$ cat src/rtl/uart_tx_arbiter.sv
// uart_tx_arbiter: shares one uart_tx serializer between N_REQ byte-stream
// requesters. Grants are round-robin and held for a whole packet, that is until
// the byte flagged "last" has been shifted out. A packet whose requester stalls
// mid-packet for GAP_TIMEOUT cycles is aborted.
//
// Optional feature: define UART_ARB_ID_HEADER_EN to send one header byte
// {4'hA, 1'b0, g[2:0]} ahead of each granted packet.
//
// Ports:
//   i_Clock, i_Reset_n        clock, asynchronous active-low reset
//   i_Req_Valid/Byte/Last     per-requester byte stream (byte k at [8k+7:8k])
//   o_Req_Ready               combinational one-hot accept strobe (LOAD only)
//   o_Grant                   registered one-hot owner, 0 when idle
//   o_Abort                   one-cycle pulse on a timed-out requester
//   o_Tx_DV, o_Tx_Byte        load strobe and byte to uart_tx
//   i_Tx_Active, i_Tx_Done    uart_tx status
module uart_tx_arbiter #(
  parameter int unsigned N_REQ       = 4,
  parameter int unsigned GAP_TIMEOUT = 1024
) (
  input  logic                 i_Clock,
  input  logic                 i_Reset_n,
  input  logic [N_REQ-1:0]     i_Req_Valid,
  input  logic [8*N_REQ-1:0]   i_Req_Byte,
  input  logic [N_REQ-1:0]     i_Req_Last,
  output logic [N_REQ-1:0]     o_Req_Ready,
  output logic [N_REQ-1:0]     o_Grant,
  output logic [N_REQ-1:0]     o_Abort,
  output logic                 o_Tx_DV,
  output logic [7:0]           o_Tx_Byte,
  input  logic                 i_Tx_Active,
  input  logic                 i_Tx_Done
);

  localparam int unsigned IDX_W = (N_REQ > 1) ? $clog2(N_REQ) : 1;
  localparam int unsigned GAP_W = $clog2(GAP_TIMEOUT + 1);

  typedef enum logic [1:0] {
    S_IDLE,
    S_LOAD,
    S_WAIT_DONE
`ifdef UART_ARB_ID_HEADER_EN
    , S_HEADER
`endif
  } state_t;

  state_t             state_q, state_d;
  logic [N_REQ-1:0]   grant_q, grant_d;
  logic [IDX_W-1:0]   idx_q, idx_d;
  logic [IDX_W-1:0]   last_grant_q, last_grant_d;
  logic [GAP_W-1:0]   gap_q, gap_d;
  logic               last_flag_q, last_flag_d;
  logic [N_REQ-1:0]   abort_q, abort_d;
  logic               dv_q, dv_d;
  logic [7:0]         byte_q, byte_d;
  logic               done_q;
  logic               done_rise_q;
  logic [N_REQ-1:0]   ready_c;

  logic               sel_found;
  logic [IDX_W-1:0]   sel_idx;
  logic [IDX_W-1:0]   cand;

  // Round-robin search starting just after the previous owner.
  always_comb begin : rr_select
    sel_found = 1'b0;
    sel_idx   = '0;
    cand      = '0;
    for (int i = 0; i < int'(N_REQ); i++) begin
      cand = IDX_W'((int'(last_grant_q) + i + 1) % int'(N_REQ));
      if (!sel_found && i_Req_Valid[cand]) begin
        sel_found = 1'b1;
        sel_idx   = cand;
      end
    end
  end

  // Next-state and registered-output logic.
  always_comb begin : fsm_next
    state_d      = state_q;
    grant_d      = grant_q;
    idx_d        = idx_q;
    last_grant_d = last_grant_q;
    gap_d        = gap_q;
    last_flag_d  = last_flag_q;
    abort_d      = '0;
    dv_d         = 1'b0;
    byte_d       = byte_q;
    ready_c      = '0;

    case (state_q)
      S_IDLE: begin
        // Also covers a frame left in flight by a reset: wait for Active low.
        if (sel_found && !i_Tx_Active) begin
          grant_d = N_REQ'(1) << sel_idx;
          idx_d   = sel_idx;
          gap_d   = '0;
`ifdef UART_ARB_ID_HEADER_EN
          state_d = S_HEADER;
`else
          state_d = S_LOAD;
`endif
        end
      end

`ifdef UART_ARB_ID_HEADER_EN
      // Header is never the packet end, so WAIT_DONE returns to LOAD.
      S_HEADER: begin
        byte_d      = {4'hA, 1'b0, 3'(idx_q)};
        last_flag_d = 1'b0;
        dv_d        = 1'b1;
        state_d     = S_WAIT_DONE;
      end
`endif

      S_LOAD: begin
        if (i_Req_Valid[idx_q]) begin
          ready_c[idx_q] = 1'b1;
          byte_d         = i_Req_Byte[{idx_q, 3'b000} +: 8];
          last_flag_d    = i_Req_Last[idx_q];
          gap_d          = '0;
          dv_d           = 1'b1;
          state_d        = S_WAIT_DONE;
        end else if (gap_q == GAP_W'(GAP_TIMEOUT - 1)) begin
          // Stalled for GAP_TIMEOUT cycles: drop the packet.
          abort_d[idx_q] = 1'b1;
          grant_d        = '0;
          last_grant_d   = idx_q;
          gap_d          = '0;
          state_d        = S_IDLE;
        end else begin
          gap_d = gap_q + GAP_W'(1);
        end
      end

      S_WAIT_DONE: begin
        if (done_rise_q) begin
          if (last_flag_q) begin
            grant_d      = '0;
            last_grant_d = idx_q;
            state_d      = S_IDLE;
          end else begin
            state_d = S_LOAD;
          end
        end
      end

      default: state_d = S_IDLE;
    endcase
  end

  // State and output registers; Done edge detect runs continuously so a
  // level already high on entry to WAIT_DONE is never taken as a new edge.
  always_ff @(posedge i_Clock or negedge i_Reset_n) begin
    if (!i_Reset_n) begin
      state_q      <= S_IDLE;
      grant_q      <= '0;
      idx_q        <= '0;
      last_grant_q <= IDX_W'(N_REQ - 1);
      gap_q        <= '0;
      last_flag_q  <= 1'b0;
      abort_q      <= '0;
      dv_q         <= 1'b0;
      byte_q       <= 8'h00;
      done_q       <= 1'b0;
      done_rise_q  <= 1'b0;
    end else begin
      state_q      <= state_d;
      grant_q      <= grant_d;
      idx_q        <= idx_d;
      last_grant_q <= last_grant_d;
      gap_q        <= gap_d;
      last_flag_q  <= last_flag_d;
      abort_q      <= abort_d;
      dv_q         <= dv_d;
      byte_q       <= byte_d;
      done_q       <= i_Tx_Done;
      done_rise_q  <= i_Tx_Done & ~done_q;
    end
  end

  assign o_Req_Ready = ready_c;
  assign o_Grant     = grant_q;
  assign o_Abort     = abort_q;
  assign o_Tx_DV     = dv_q;
  assign o_Tx_Byte   = byte_q;

endmodule
$ cat config.mk
export PLATFORM = asap7
export DESIGN_NAME = uart_tx_arbiter
export DESIGN_NICKNAME = d
export VERILOG_FILES = /design/src/rtl/uart_tx_arbiter.sv
export SDC_FILE = /design/constraint.sdc
export NUM_CORES = 1
export LEC_CHECK = 0
export ABC_AREA = 1
export ABC_CLOCK_PERIOD_IN_PS = 340
export BUFFER_PORTS_ARGS = -buffer_cell BUFx2_ASAP7_75t_R
export CELL_PAD_IN_SITES_DETAIL_PLACEMENT = 1
export CELL_PAD_IN_SITES_GLOBAL_PLACEMENT = 1
export CORE_MARGIN = 0.75
export CORE_UTILIZATION = 41
export CORNER = BC
export DETAILED_ROUTE_END_ITERATION = 7
export PLACE_DENSITY_LB_ADDON = 0.1
export SYNTH_ARGS = -nofsm -noshare
export SYNTH_HDL_FRONTEND = slang
export SYNTH_SLANG_ARGS = --single-unit
$ cat constraint.sdc
# times in ps, capacitances in fF
create_clock -name i_Clock -period 340 [get_ports i_Clock]
set_input_delay 17 -clock i_Clock [delete_from_list [all_inputs] [get_ports i_Clock]]
set_output_delay 17 -clock i_Clock [all_outputs]
set_load 2 [all_outputs]
==> results.env, run 1 <==
OUTCOME='finished clean'
ROUTE.DETAILED.VIAS_PER_INST=5.85
GLOBAL_ROUTE_WIRE_LENGTH_BEFORE_REPAIR_MM=1.20
SYNTH_SIMPLE_GATE_AREA_FRAC=0.235
CLK_LATENCY_PS=40
PLACED_AREA_UM2=44.4
WORSTMARGINPINSLEW_PS=125
GRT_OVERFLOW=0
DRC=0
SYNTHXORXNORAREAFRAC=0.0440
CLOCK_PATH_BUFFERS=2
IO_PINS=65
FLOORPLAN.DIE.WIDTH_UM=11.0
YOSYS_REGISTER_BITS=37
FIRSTDRTPASSITERS=2
FMAXACHIEVABLE_MHz=3120
HIGHEST_LAYER='M5'
CTS_BUFFERS=5
WIRELENGTH_UM=709
SYN_TO_FINAL_GROWTH_PCT=21.8
RELSLEWSLACK=0.610
LAYOUT.CELLS.NON_FILLER=439
SYNTH_TOP_AREA_CELL='DFFASRHQNx1_ASAP7_75t_R'
CTS_NUM_SINKS=37
DETAIL_ROUTE.WIRELENGTH.M2_UM=274
FLOORPLAN.ROWS=35
DIE-HEIGHT_UM=11.0
SYNTHDISTINCTLIBCELLS=34
SYNTHESIS.INSTANCES=266
SYNTHARSTFLOPSHARE=1.00
FINAL.FILL_COUNT=653
POST-CTS-SETUP-BUFFERS=0
CRIT_START_CATEGORY='register'
LARGEST_FAMILY_OF_LOGIC_CELLS_BY_SYNTHESIZED_AREA='compound AO/OA/AOI/OAI gates'
GRTUSAGETOTAL=0.0750
NETS=412
POSTSYNTHAREAPERCELL_UM2=0.140
PIN_COUNT_OF_THE_BIGGEST_NET_ENTERING_GLOBAL_ROUTING=38
TIMING.CLOCK.SKEW_PS=3.73
CORE_REGION_AREA_UM2=89.8
SYNTH_SEQ_AREA_SHARE=0.378
GRT_SETUP_UNREPAIRED='no'
M3ROUTEDLENGTH_UM=354
FINAL_LAYOUT_SIZE_SUFFIX_GT1_FRAC=0.382
COUNT_OF_INSERTED_ANTENNA_DIODE_CELLS=0
CTS_TREE='built'
CTS_ROOT_BUF='BUFx2_ASAP7_75t_R'
POST-ROUTE-CELL-AREA_UM2=45.3
TIMING.FINAL.SETUP_VIOLATIONS=0
ANT_NETS=0
POST-ROUTE-PERIOD-UTIL=0.943
POST-LAYOUT-TOTAL-POWER_uW=999
MAX-CAP-VIOLATIONS=0
SETUP-TNS-FINAL_PS=0
VIAS_IN_THE_FIRST_GLOBAL_ROUTE=2692
REPORT.FINAL.HOLD_VIOL_COUNT=0
DP_SLACK_PS=64.6
CRITICALPATHCATEGORY='reg2out'
POWER.STATIC_LEAKAGE_uW=0.0219
DRT_ITER0_DRC=43
CLKTRANSATPATHREGS_PS=29
YOSYS.AREA_SHARE.ADDER=0
CP.ARRIVAL_PS=304
DIE_AREA_UM2=121
SYN-CELL-AREA_UM2=37.2
HOLD_PATH.CLASS='in2async'
SYNTHFLOPTYPE='DFFASRHQNx1_ASAP7_75t_R'
SYNTHDOMINANTCELLAREASHARE=0.378
FINALWEIGHTEDCONGESTION=0.527
PWR_PER_CELL_AREA_nW_PER_UM2=22100
PERIOD_NEEDED_PS=321
PATH_MAX_FANOUT=14
YOSYS-TOP-CELLS-AREA='DFFASRHQNx1_ASAP7_75t_R (38%), AO22x1_ASAP7_75t_R (7.1%), OAI21x1_ASAP7_75t_R (6.3%)'
CRIT_PATH_END_KIND='primary output'
NUMPORTBUFFERS=64
VIAS=2569
CRITICAL_PATH_REQUIRED_PS=323
H-TREE-DEPTH=2
DPL.HPWL_UM=578
WL_M4_UM=54
DP.CELLS=427
DRV_SLEW=0
VDD_IR_DROP_MAX_mV=4.76
SYNTH_COMPOUND_AREA_FRAC=0.257
LAYOUT_SETUP_WS_PS=19.4
FF2FF_PATH_DEPTH=9
FLOORPLAN.INITIALDENSITY=0.414
WIRE_PER_INST_UM=1.62
SYNTH-WARNING-COUNT=1
-- synthesized netlist by cell type, types with 5 or more instances --
library cell / n
XOR2x2_ASAP7_75t_R: 6
INVx1_ASAP7_75t_R: 43
OAI21x1_ASAP7_75t_R: 20
AND3x1_ASAP7_75t_R: 5
NAND2x2_ASAP7_75t_R: 9
AOI21x1_ASAP7_75t_R: 6
NOR2x1_ASAP7_75t_R: 18
OA21x2_ASAP7_75t_R: 13
BUFx2_ASAP7_75t_R: 6
AO21x1_ASAP7_75t_R: 12
AND2x2_ASAP7_75t_R: 19
NOR2x2_ASAP7_75t_R: 6
NAND2x1_ASAP7_75t_R: 14
DFFASRHQNx1_ASAP7_75t_R: 37
AO22x1_ASAP7_75t_R: 20
OAI22x1_ASAP7_75t_R: 8
-- sequential cells by signal, summed over array words and instances, names as in the netlist --
name          cells
done_q            1
done_rise_q       1
gap_q            11
idx_q             2
last_flag_q       1
last_grant_q      2
o_Abort           4
o_Grant           4
o_Tx_Byte         8
o_Tx_DV           1
state_q           2
-- cells by family after synthesis --
kind of cell,Yosys count
and+or+nand+nor,82
AOI/OAI and AO/OA,81
buffers and inverters,55
DFF,37
xor gates and xnor gates,10
other,1
-- what timing repair did --
action                                 in CTS  in global routing
endpoints found under the hold margin      27                  0
hold buffers                                4                  0
resized for setup                           0                  0
-- cells in the final DEF, fill, tap and decap left out, drive strengths merged --
cell / n
DFFASRHQN: 37
NOR3: 1
AO22: 20
INV: 49
AO31: 1
BUF: 73
AND3: 6
AOI21: 6
NOR2: 24
AO21: 13
OA21: 13
OR4: 1
OR2: 1
TIEHI: 37
XOR2: 7
XNOR2: 3
NAND3: 3
AND4: 2
OAI21: 20
OAI22: 8
AND2: 21
NAND2: 23
-- per-layer routing --
metal	GRT usage	vias up
M7	0	-
M2	0.159	1382
M3	0.158	118
M5	0.0191	0
M6	0	0
M1	-	1029
M4	0.0303	40
-- power by group --
group / total, uW / internal (uW) / switching (uW)
Sequential: 235 / 189 / 46.2
Clock: 87.4 / 25.9 / 61.4
Combinational: 676 / 260 / 416
Total: 999 / 476 / 523
-- metrics by stage --
stage          hold WS, ps  utilization
3_5_place_dp          19.4        0.494
3_3_place_gp          19.4        0.494
6_report              3.93        0.504
5_1_grt               4.38        0.504
4_1_cts               6.47        0.504
2_1_floorplan        -8.79            -
-- worst paths after layout --
check	startpoint	endpoint	slack [ps]
max in group asynchronous	i_Reset_n	last_grant_q[0]	279
min	i_Reset_n	gap_q[9]	4
max	idx_q[1]	o_Req_Ready[1]	19
min in group i_Clock	i_Tx_Done	done_q	11
max reg2reg	idx_q[1]	o_Grant[3]	75
min reg2reg	done_q	done_rise_q	40
-- worst max-delay path, cell delays in order, from the launching register on --
cell	delay (ps)
DFFASRHQNx1_ASAP7_75t_R	57
INVx1_ASAP7_75t_R	17
NOR2x1_ASAP7_75t_R	26
AO22x1_ASAP7_75t_R	33
OAI21x1_ASAP7_75t_R	36
INVx1_ASAP7_75t_R	45
AND2x2_ASAP7_75t_R	30
BUFx2_ASAP7_75t_R	15
-- final cells by class --
cell class / instances / area, um^2 / area share
Multi-Input combinational cell: 173 / 19.9 / 0.440
Sequential cell: 37 / 14.0 / 0.310
Timing Repair Buffer: 68 / 4.96 / 0.110
Inverter: 46 / 2.08 / 0.0461
Tap cell: 70 / 2.04 / 0.0451
Tie cell: 37 / 1.62 / 0.0358
Clock buffer: 5 / 0.365 / 0.00805
Clock inverter: 3 / 0.248 / 0.00548
(Power assumes the default switching activity.)
==> inputs of run 2 (changes only) <==
- ABC_AREA: 1 -> default
==> run 2 against run 1 <==
Global-route usage up 0.74 points. Die area down 5.2%. Sequential share of layout area up 1.6 points. Largest cell class unchanged. Worst hold slack worse by 0.059 ps. Worst setup slack worse by 2.9 ps. Largest power group unchanged. Power down 12%. Routed wire length up 3.0%. Non-clock buffer count up 2. Final cell count up 0.91%.
==> results.env, run 2 <==
NUMBER_OF_FLIP_FLOPS_IN_THE_LARGEST_REGISTER=11  # unchanged
NUMPORTBUFFERS=64  # unchanged
CTS-HOLD-FIX-BUFFERS=4  # unchanged
TIMING.FINAL.SETUP_VIOLATIONS=0  # unchanged
CTS_TREE='built'
CRIT_PATH_END_KIND='primary output'
PWR_PER_CELL_AREA_nW_PER_UM2=20400  # -7.5%
WIRELENGTH_UM=730  # +3.0%
FIRSTDRTPASSITERS=3  # +1
GRT_SETUP_UNREPAIRED='no'
SYNTHDISTINCTLIBCELLS=32  # -5.9%
SETUP-TNS-FINAL_PS=0  # unchanged
POWER_SWITCHING_uW=383  # -27%
REGISTER_AREA_UM2=14.0  # unchanged
DIE_AREA_UM2=115  # -5.2%
CLKTRANSATPATHREGS_PS=28  # about the same
CRITICALPATHCATEGORY='reg2out'
CLOCK_PATH_BUFFERS=2  # unchanged
VIAS_IN_THE_FIRST_GLOBAL_ROUTE=2695  # +0.11%
COUNT_OF_INSERTED_ANTENNA_DIODE_CELLS=0  # unchanged
SYNTHDOMINANTCELLAREASHARE=0.402  # +0.0243
CLK_LATENCY_PS=40  # about the same
DIE-HEIGHT_UM=10.7  # -2.7%
PIN_COUNT_OF_THE_BIGGEST_NET_ENTERING_GLOBAL_ROUTING=43  # +13%
SYNTHARSTFLOPSHARE=1.00  # unchanged
INTPOWER_uW=495  # +4.1%
SYNTH-WARNING-COUNT=1  # unchanged
MOST-COMMON-LAYOUT-CELLS='BUFx2_ASAP7_75t_R (73), INVx1_ASAP7_75t_R (59), DFFASRHQNx1_ASAP7_75t_R (37), TIEHIx1_ASAP7_75t_R (37), NAND2x1_ASAP7_75t_R (27)'
SYNTHFLOPTYPE='DFFASRHQNx1_ASAP7_75t_R'
POST-ROUTE-PERIOD-UTIL=0.952  # +0.00857
CTS_BUFFERS=5  # unchanged
DRV_SLEW=0  # unchanged
FLOORPLAN.DIE.WIDTH_UM=10.7  # -2.7%
MAX-CAP-VIOLATIONS=0  # unchanged
GRTUSAGETOTAL=0.0824  # +0.00738
DPL.HPWL_UM=571  # -1.2%
DRC=0  # unchanged
MULTI_INPUT_COMB_AREA_UM2=17.1  # -14%
POWER.STATIC_LEAKAGE_uW=0.0202  # -7.9%
POWER.SHARE.CLOCK=0.110  # +0.023
FMAXACHIEVABLE_MHz=3090  # -0.90%
IO_PINS=65  # unchanged
ANT_NETS=0  # unchanged
OUTCOME='finished clean'
LAYOUT.CELLS.NON_FILLER=443  # +0.91%
WORSTMARGINPINSLEW_PS=125  # +0.0876 ps
SYNTH_TOP_AREA_CELL='DFFASRHQNx1_ASAP7_75t_R'
TIMING.CLOCK.SKEW_PS=4.04  # +0.317 ps
VDD_IR_DROP_MAX_mV=5.53  # +16%
LAYOUT.CELLS.MOST_COMMON='BUFx2_ASAP7_75t_R'
YOSYS-TOP-CELLS-AREA='DFFASRHQNx1_ASAP7_75t_R (40%), INVx1_ASAP7_75t_R (7.4%), OA211x2_ASAP7_75t_R (7.4%)'
HOLD_PATH.CLASS='in2reg'
YOSYS_REGISTER_BITS=37  # unchanged
WIRE_PER_INST_UM=1.65  # +2.0%
FINALWEIGHTEDCONGESTION=0.539  # +2.3%
FLOORPLAN.INITIALDENSITY=0.427  # +0.0131
PERIOD_NEEDED_PS=324  # +2.91 ps
RELSLEWSLACK=0.609  # about the same
LARGEST-REGISTER='gap_q'
GRT_OVERFLOW=0  # unchanged
CTS.REPAIR.RESIZED=0  # unchanged
CRIT_START_CATEGORY='register'
DRT_ITER0_DRC=65  # +51%
PATH_MAX_FANOUT=15  # +1
FINAL_LAYOUT_SIZE_SUFFIX_GT1_FRAC=0.347  # -0.0346
NETS=420  # +1.9%
FINAL.FILL_COUNT=645  # -1.2%
VIAS=2746  # +6.9%
CP.ARRIVAL_PS=307  # +3 ps
REPORT.FINAL.HOLD_VIOL_COUNT=0  # unchanged
PWR-SHARE-COMB=0.601  # -0.076
SYNTHESIS.INSTANCES=277  # +4.1%
SYNTH_COMMON_CELLS='INVx1_ASAP7_75t_R (59), DFFASRHQNx1_ASAP7_75t_R (37), NAND2x1_ASAP7_75t_R (27)'
CTS_ROOT_BUF='BUFx2_ASAP7_75t_R'
DP.CELLS=431  # +0.94%
GLOBAL_ROUTE_WIRE_LENGTH_BEFORE_REPAIR_MM=1.20  # +0.33%
CRITICAL_PATH_REQUIRED_PS=323  # about the same
SYN-CELL-AREA_UM2=34.9  # -6.0%
SYNTH_SEQ_AREA_SHARE=0.402  # +0.0243
FLOORPLAN.ROWS=33  # -5.7%
POST-CTS-SETUP-BUFFERS=0  # unchanged
YOSYSMOSTFREQUENTCELL='INVx1_ASAP7_75t_R'
H-TREE-DEPTH=2  # unchanged
ROUTE.DETAILED.VIAS_PER_INST=6.20  # +5.9%
CTS_NUM_SINKS=37  # unchanged
SHARE_SEQ_OF_TOTAL_POWER=0.289  # +0.053
POSTSYNTHAREAPERCELL_UM2=0.126  # -9.8%
SWSHARE=0.436  # -0.0874
CORE_REGION_AREA_UM2=81.8  # -8.9%
SYN_TO_FINAL_GROWTH_PCT=23.3
[run 2: changes by cell type after synthesis, moves of 7 or more]
cell / change
NOR2x1_ASAP7_75t_R: -14
OAI21x1_ASAP7_75t_R: -7
NAND2x1_ASAP7_75t_R: +13
NAND2x2_ASAP7_75t_R: -9
AO22x1_ASAP7_75t_R: -17
AND2x2_ASAP7_75t_R: -14
OR3x1_ASAP7_75t_R: +15
INVx1_ASAP7_75t_R: +16
OAI22x1_ASAP7_75t_R: -8
AND3x1_ASAP7_75t_R: +7
OA211x2_ASAP7_75t_R: +22
[run 2: worst max-delay path, stage by stage, from the launching register on]
cell	delay [ps]
DFFASRHQNx1_ASAP7_75t_R	46
INVx1_ASAP7_75t_R	28
OA211x2_ASAP7_75t_R	46
OR3x1_ASAP7_75t_R	41
INVx1_ASAP7_75t_R	61
AND3x1_ASAP7_75t_R	26
BUFx2_ASAP7_75t_R	16
[run 2: cell type report]
class                           instances  share of cell area
Inverter                               59              0.0600
Clock buffer                            6              0.0125
Timing Repair Buffer                   70               0.119
Multi-Input combinational cell        166               0.396
Clock inverter                          2             0.00373
Sequential cell                        37               0.326
Tap cell                               66              0.0447
Tie cell                               37              0.0376
[run 2: metal layers]
layer | wire (um) | vias up | GRT usage
M5 | 25 | 0 | 0.0259
M3 | 360 | 134 | 0.167
M6 | 0 | 0 | 0
M2 | 280 | 1499 | 0.176
M7 | 0 | - | 0
M1 | - | 1087 | -
M4 | 63 | 26 | 0.0343
[run 2: metrics by stage]
stage          total power, uW  hold slack [ps]  cell area (um^2)  utilization  setup slack, ps
2_1_floorplan              721            -8.79              36.5            -              130
5_1_grt                    919             3.04              43.0        0.526             3.03
4_1_cts                    885             2.77              43.0        0.526             13.1
6_report                   879             3.87              43.0        0.526             16.5
3_3_place_gp               784             19.2              42.0        0.514             64.5
3_5_place_dp               791             19.2              42.0        0.514             60.6
[run 2: power groups by stage]
stage               Combinational, uW  Sequential, uW  Clock, uW
floorplan                         482             240          0
global placement                  526             258          0
detailed placement                532             259          0
CTS                               533             255       97.0
global route                      558             259        102
finish                            528             254       96.2
[run 2: kinds of logic after synthesis]
kind of cell / share of synthesized area
xor gates and xnor gates: 0.00919
AOI/OAI and AO/OA: 0.260
DFF: 0.402
buffers and inverters: 0.108
other: 0.00125
and+or+nand+nor: 0.220
[run 2: path summary, 6_finish.rpt]
path                             startpoint         endpoint  slack [ps]  depth (start not counted)
worst max-delay path               idx_q[1]   o_Req_Ready[2]          16                          6
worst min-delay path            i_Tx_Active       state_q[0]           4                          4
worst max register to register     idx_q[1]       state_q[1]          80                          5
worst min register to register       done_q      done_rise_q          38                          1
max in group asynchronous         i_Reset_n  last_grant_q[0]         287                          2
min in group asynchronous         i_Reset_n     o_Tx_Byte[0]           4                          2
==> inputs of run 3 (changes only) <==
--- a/config.mk
+++ b/config.mk
@@ -10,5 +10,5 @@
 export CELL_PAD_IN_SITES_DETAIL_PLACEMENT = 1
 export CELL_PAD_IN_SITES_GLOBAL_PLACEMENT = 1
-export CORE_MARGIN = 0.75
+export CORE_MARGIN = 0.5
 export CORE_UTILIZATION = 41
 export CORNER = BC
--- a/constraint.sdc
+++ b/constraint.sdc
@@ -3,3 +3,3 @@
 set_input_delay 17 -clock i_Clock [delete_from_list [all_inputs] [get_ports i_Clock]]
 set_output_delay 17 -clock i_Clock [all_outputs]
-set_load 2 [all_outputs]
+set_load 1 [all_outputs]
==> run 3 against run 2 <==
Core utilization shrank 1.5 points. First-iteration DRC count is 31% lower. Sequential power hardly changed. Register-to-register slack better by 2 ps. Via count down 1.4%. Worst hold slack worse by 2.7 ps.
==> results.env, run 3 (synthesized netlist as in run 2, its figures left out) <==
OUTCOME='finished clean'
WORSTMARGINPINSLEW_PS=123  # -1.50 ps
CTS.REPAIR.RESIZED=0  # unchanged
MOST-COMMON-LAYOUT-CELLS='BUFx2_ASAP7_75t_R (73), INVx1_ASAP7_75t_R (59), DFFASRHQNx1_ASAP7_75t_R (37), TIEHIx1_ASAP7_75t_R (37), NAND2x1_ASAP7_75t_R (27)'
CLK_LATENCY_PS=40  # about the same
TIMING.HOLD.WS_PS=1.15  # -2.72 ps
POWER_SWITCHING_uW=375  # -2.3%
PATH_MAX_FANOUT=15  # unchanged
GRTUSAGETOTAL=0.0879  # +0.00551
CTS_ROOT_BUF='BUFx2_ASAP7_75t_R'
GLOBAL_ROUTE_WIRE_LENGTH_BEFORE_REPAIR_MM=1.16  # -3.3%
FINALWEIGHTEDCONGESTION=0.552  # +2.4%
CLKTRANSATPATHREGS_PS=29  # about the same
FIRSTDRTPASSITERS=2  # -1
REG2REG_SETUP_SLACK_PS=82  # +2 ps
TIMING.CLOCK.SKEW_PS=3.60  # -0.440 ps
SYN_TO_FINAL_GROWTH_PCT=23.5
LAYOUT.CELLS.NON_FILLER=446  # +0.68%
CRIT_START_CATEGORY='register'
INTPOWER_uW=485  # -2.0%
LAYOUT.CELLS.MOST_COMMON='BUFx2_ASAP7_75t_R'
RR_STARTPOINT='idx_q[1]'
CORE_REGION_AREA_UM2=84.3  # +3.0%
FINISH.UTILIZATION=0.511  # -0.0148
CP.ARRIVAL_PS=305  # -2 ps
DETAIL_ROUTE.WIRELENGTH.M2_UM=274  # -2.1%
FF2FF_PATH_DEPTH=5  # unchanged
ANT_NETS=0  # unchanged
NUMPORTBUFFERS=64  # unchanged
DP.CELLS=434  # +0.70%
CTS_NUM_SINKS=37  # unchanged
CRIT_PATH_END_KIND='primary output'
M3ROUTEDLENGTH_UM=345  # -4.2%
GRT_OVERFLOW=0  # unchanged
IO_PINS=65  # unchanged
FLOORPLAN.ROWS=34  # +3.0%
SHARE_SEQ_OF_TOTAL_POWER=0.295  # +0.006
CTS_TREE='built'
POST-ROUTE-PERIOD-UTIL=0.946  # -0.00589
GRT_SETUP_UNREPAIRED='no'
HOLD_PATH_END='state_q[0]'
POWER.SHARE.CLOCK=0.103  # -0.007
SWSHARE=0.436  # -0.000830
RELSLEWSLACK=0.614  # +0.00469
VIAS_IN_THE_FIRST_GLOBAL_ROUTE=2692  # -0.11%
WL_M4_UM=48  # -24%
MIN_FROM='i_Tx_Active'
CRITICAL_PATH_REQUIRED_PS=323  # about the same
CTS_BUFFERS=5  # unchanged
POWER.STATIC_LEAKAGE_uW=0.0202  # -0.12%
MAX-CAP-VIOLATIONS=0  # unchanged
DPL.HPWL_UM=536  # -6.2%
CRITICALPATHCATEGORY='reg2out'
DRV_SLEW=0  # unchanged
WHS_PATH_DEPTH=4  # unchanged
LAYOUT_SETUP_WS_PS=18.5  # +2.00 ps
FLOORPLAN.INITIALDENSITY=0.414  # -0.0125
ROUTE.DETAILED.VIAS_PER_INST=6.07  # -2.0%
VIAS=2708  # -1.4%
H-TREE-DEPTH=2  # unchanged
WIRE_PER_INST_UM=1.54  # -6.3%
DIE_AREA_UM2=105  # -9.1%
POST-CTS-SETUP-BUFFERS=0  # unchanged
FINAL_LAYOUT_SIZE_SUFFIX_GT1_FRAC=0.349  # +0.00173
PIN_COUNT_OF_THE_BIGGEST_NET_ENTERING_GLOBAL_ROUTING=38  # -12%
DRT_ITER0_DRC=45  # -31%
DRC=0  # unchanged
LARGEST-REGISTER='gap_q'
CLOCK_PATH_BUFFERS=2  # unchanged
NUMBER_OF_FLIP_FLOPS_IN_THE_LARGEST_REGISTER=11  # unchanged
FLOORPLAN.DIE.WIDTH_UM=10.2  # -4.7%
SETUP-TNS-FINAL_PS=0  # unchanged
TIMING.FINAL.SETUP_VIOLATIONS=0  # unchanged
NETS=421  # +0.24%
COUNT_OF_INSERTED_ANTENNA_DIODE_CELLS=0  # unchanged
REPORT.FINAL.HOLD_VIOL_COUNT=0  # unchanged
PERIOD_NEEDED_PS=322  # -2.00 ps
DP_SLACK_PS=64.7  # +4.11 ps
VDD_IR_DROP_MAX_mV=5.16  # -6.7%
HOLD_PATH.CLASS='in2reg'
DIE-HEIGHT_UM=10.2  # -4.7%
FMAXACHIEVABLE_MHz=3110  # +0.62%
WIRELENGTH_UM=689  # -5.6%
PWR_PER_CELL_AREA_nW_PER_UM2=20000  # -2.2%
REGTOREGENDPOINT='state_q[1]'
PWR-SHARE-COMB=0.603  # +0.002
run 3: timing repair:
action                     CTS  global route
hold endpoints to repair    31             0
setup endpoints to repair    0             0
hold buffers                 4             0
run 3: worst max-delay path, stage by stage, from the launching register on:
cell	delay, ps
DFFASRHQNx1_ASAP7_75t_R	46
INVx1_ASAP7_75t_R	29
OA211x2_ASAP7_75t_R	46
OR3x1_ASAP7_75t_R	41
INVx1_ASAP7_75t_R	59
AND3x1_ASAP7_75t_R	25
BUFx2_ASAP7_75t_R	14
run 3: area by class of cell:
cell class | instances | area [um^2]
inverter | 59 | 2.58
sequential | 37 | 14.0
clock buffer | 5 | 0.365
multi-input combinational | 166 | 17.1
clock inverter | 3 | 0.248
tie | 37 | 1.62
tap | 68 | 1.98
timing repair buffer | 71 | 5.22
fill | 646 | 41.2
run 3: how the worst max path moves through the flow:
stage               startpoint        endpoint  depth (start not counted)
CTS                   idx_q[1]  o_Req_Ready[3]                          6
detailed placement    idx_q[1]  o_Req_Ready[2]                          6
floorplan             gap_q[6]        gap_q[5]                          6
global placement      idx_q[1]  o_Req_Ready[2]                          6
global route          idx_q[1]  o_Req_Ready[3]                          6
finish                idx_q[1]  o_Req_Ready[3]                          6
run 3: power by group through the flow:
stage                     clock [uW]  combinational (uW)  sequential (uW)
after floorplan                    0                 470              240
after global placement             0                 516              258
after detailed placement           0                 521              259
after CTS                       90.7                 523              254
after global routing            95.0                 546              257
final                           88.4                 518              253
run 3: routing by layer:
layer	up-vias	share of wire	global-route usage
M1	1089	-	-
M2	1474	0.40	0.195
M3	115	0.50	0.179
M4	30	0.070	0.0317
M5	0	0.028	0.0225
M6	0	0	0
M7	-	0	0
run 3: per-stage QoR:
stage / instance area, um^2 / power [uW]
2_1_floorplan: 36.5 / 709
3_3_place_gp: 42.2 / 774
3_5_place_dp: 42.2 / 780
4_1_cts: 43.1 / 867
5_1_grt: 43.1 / 899
6_report: 43.1 / 860
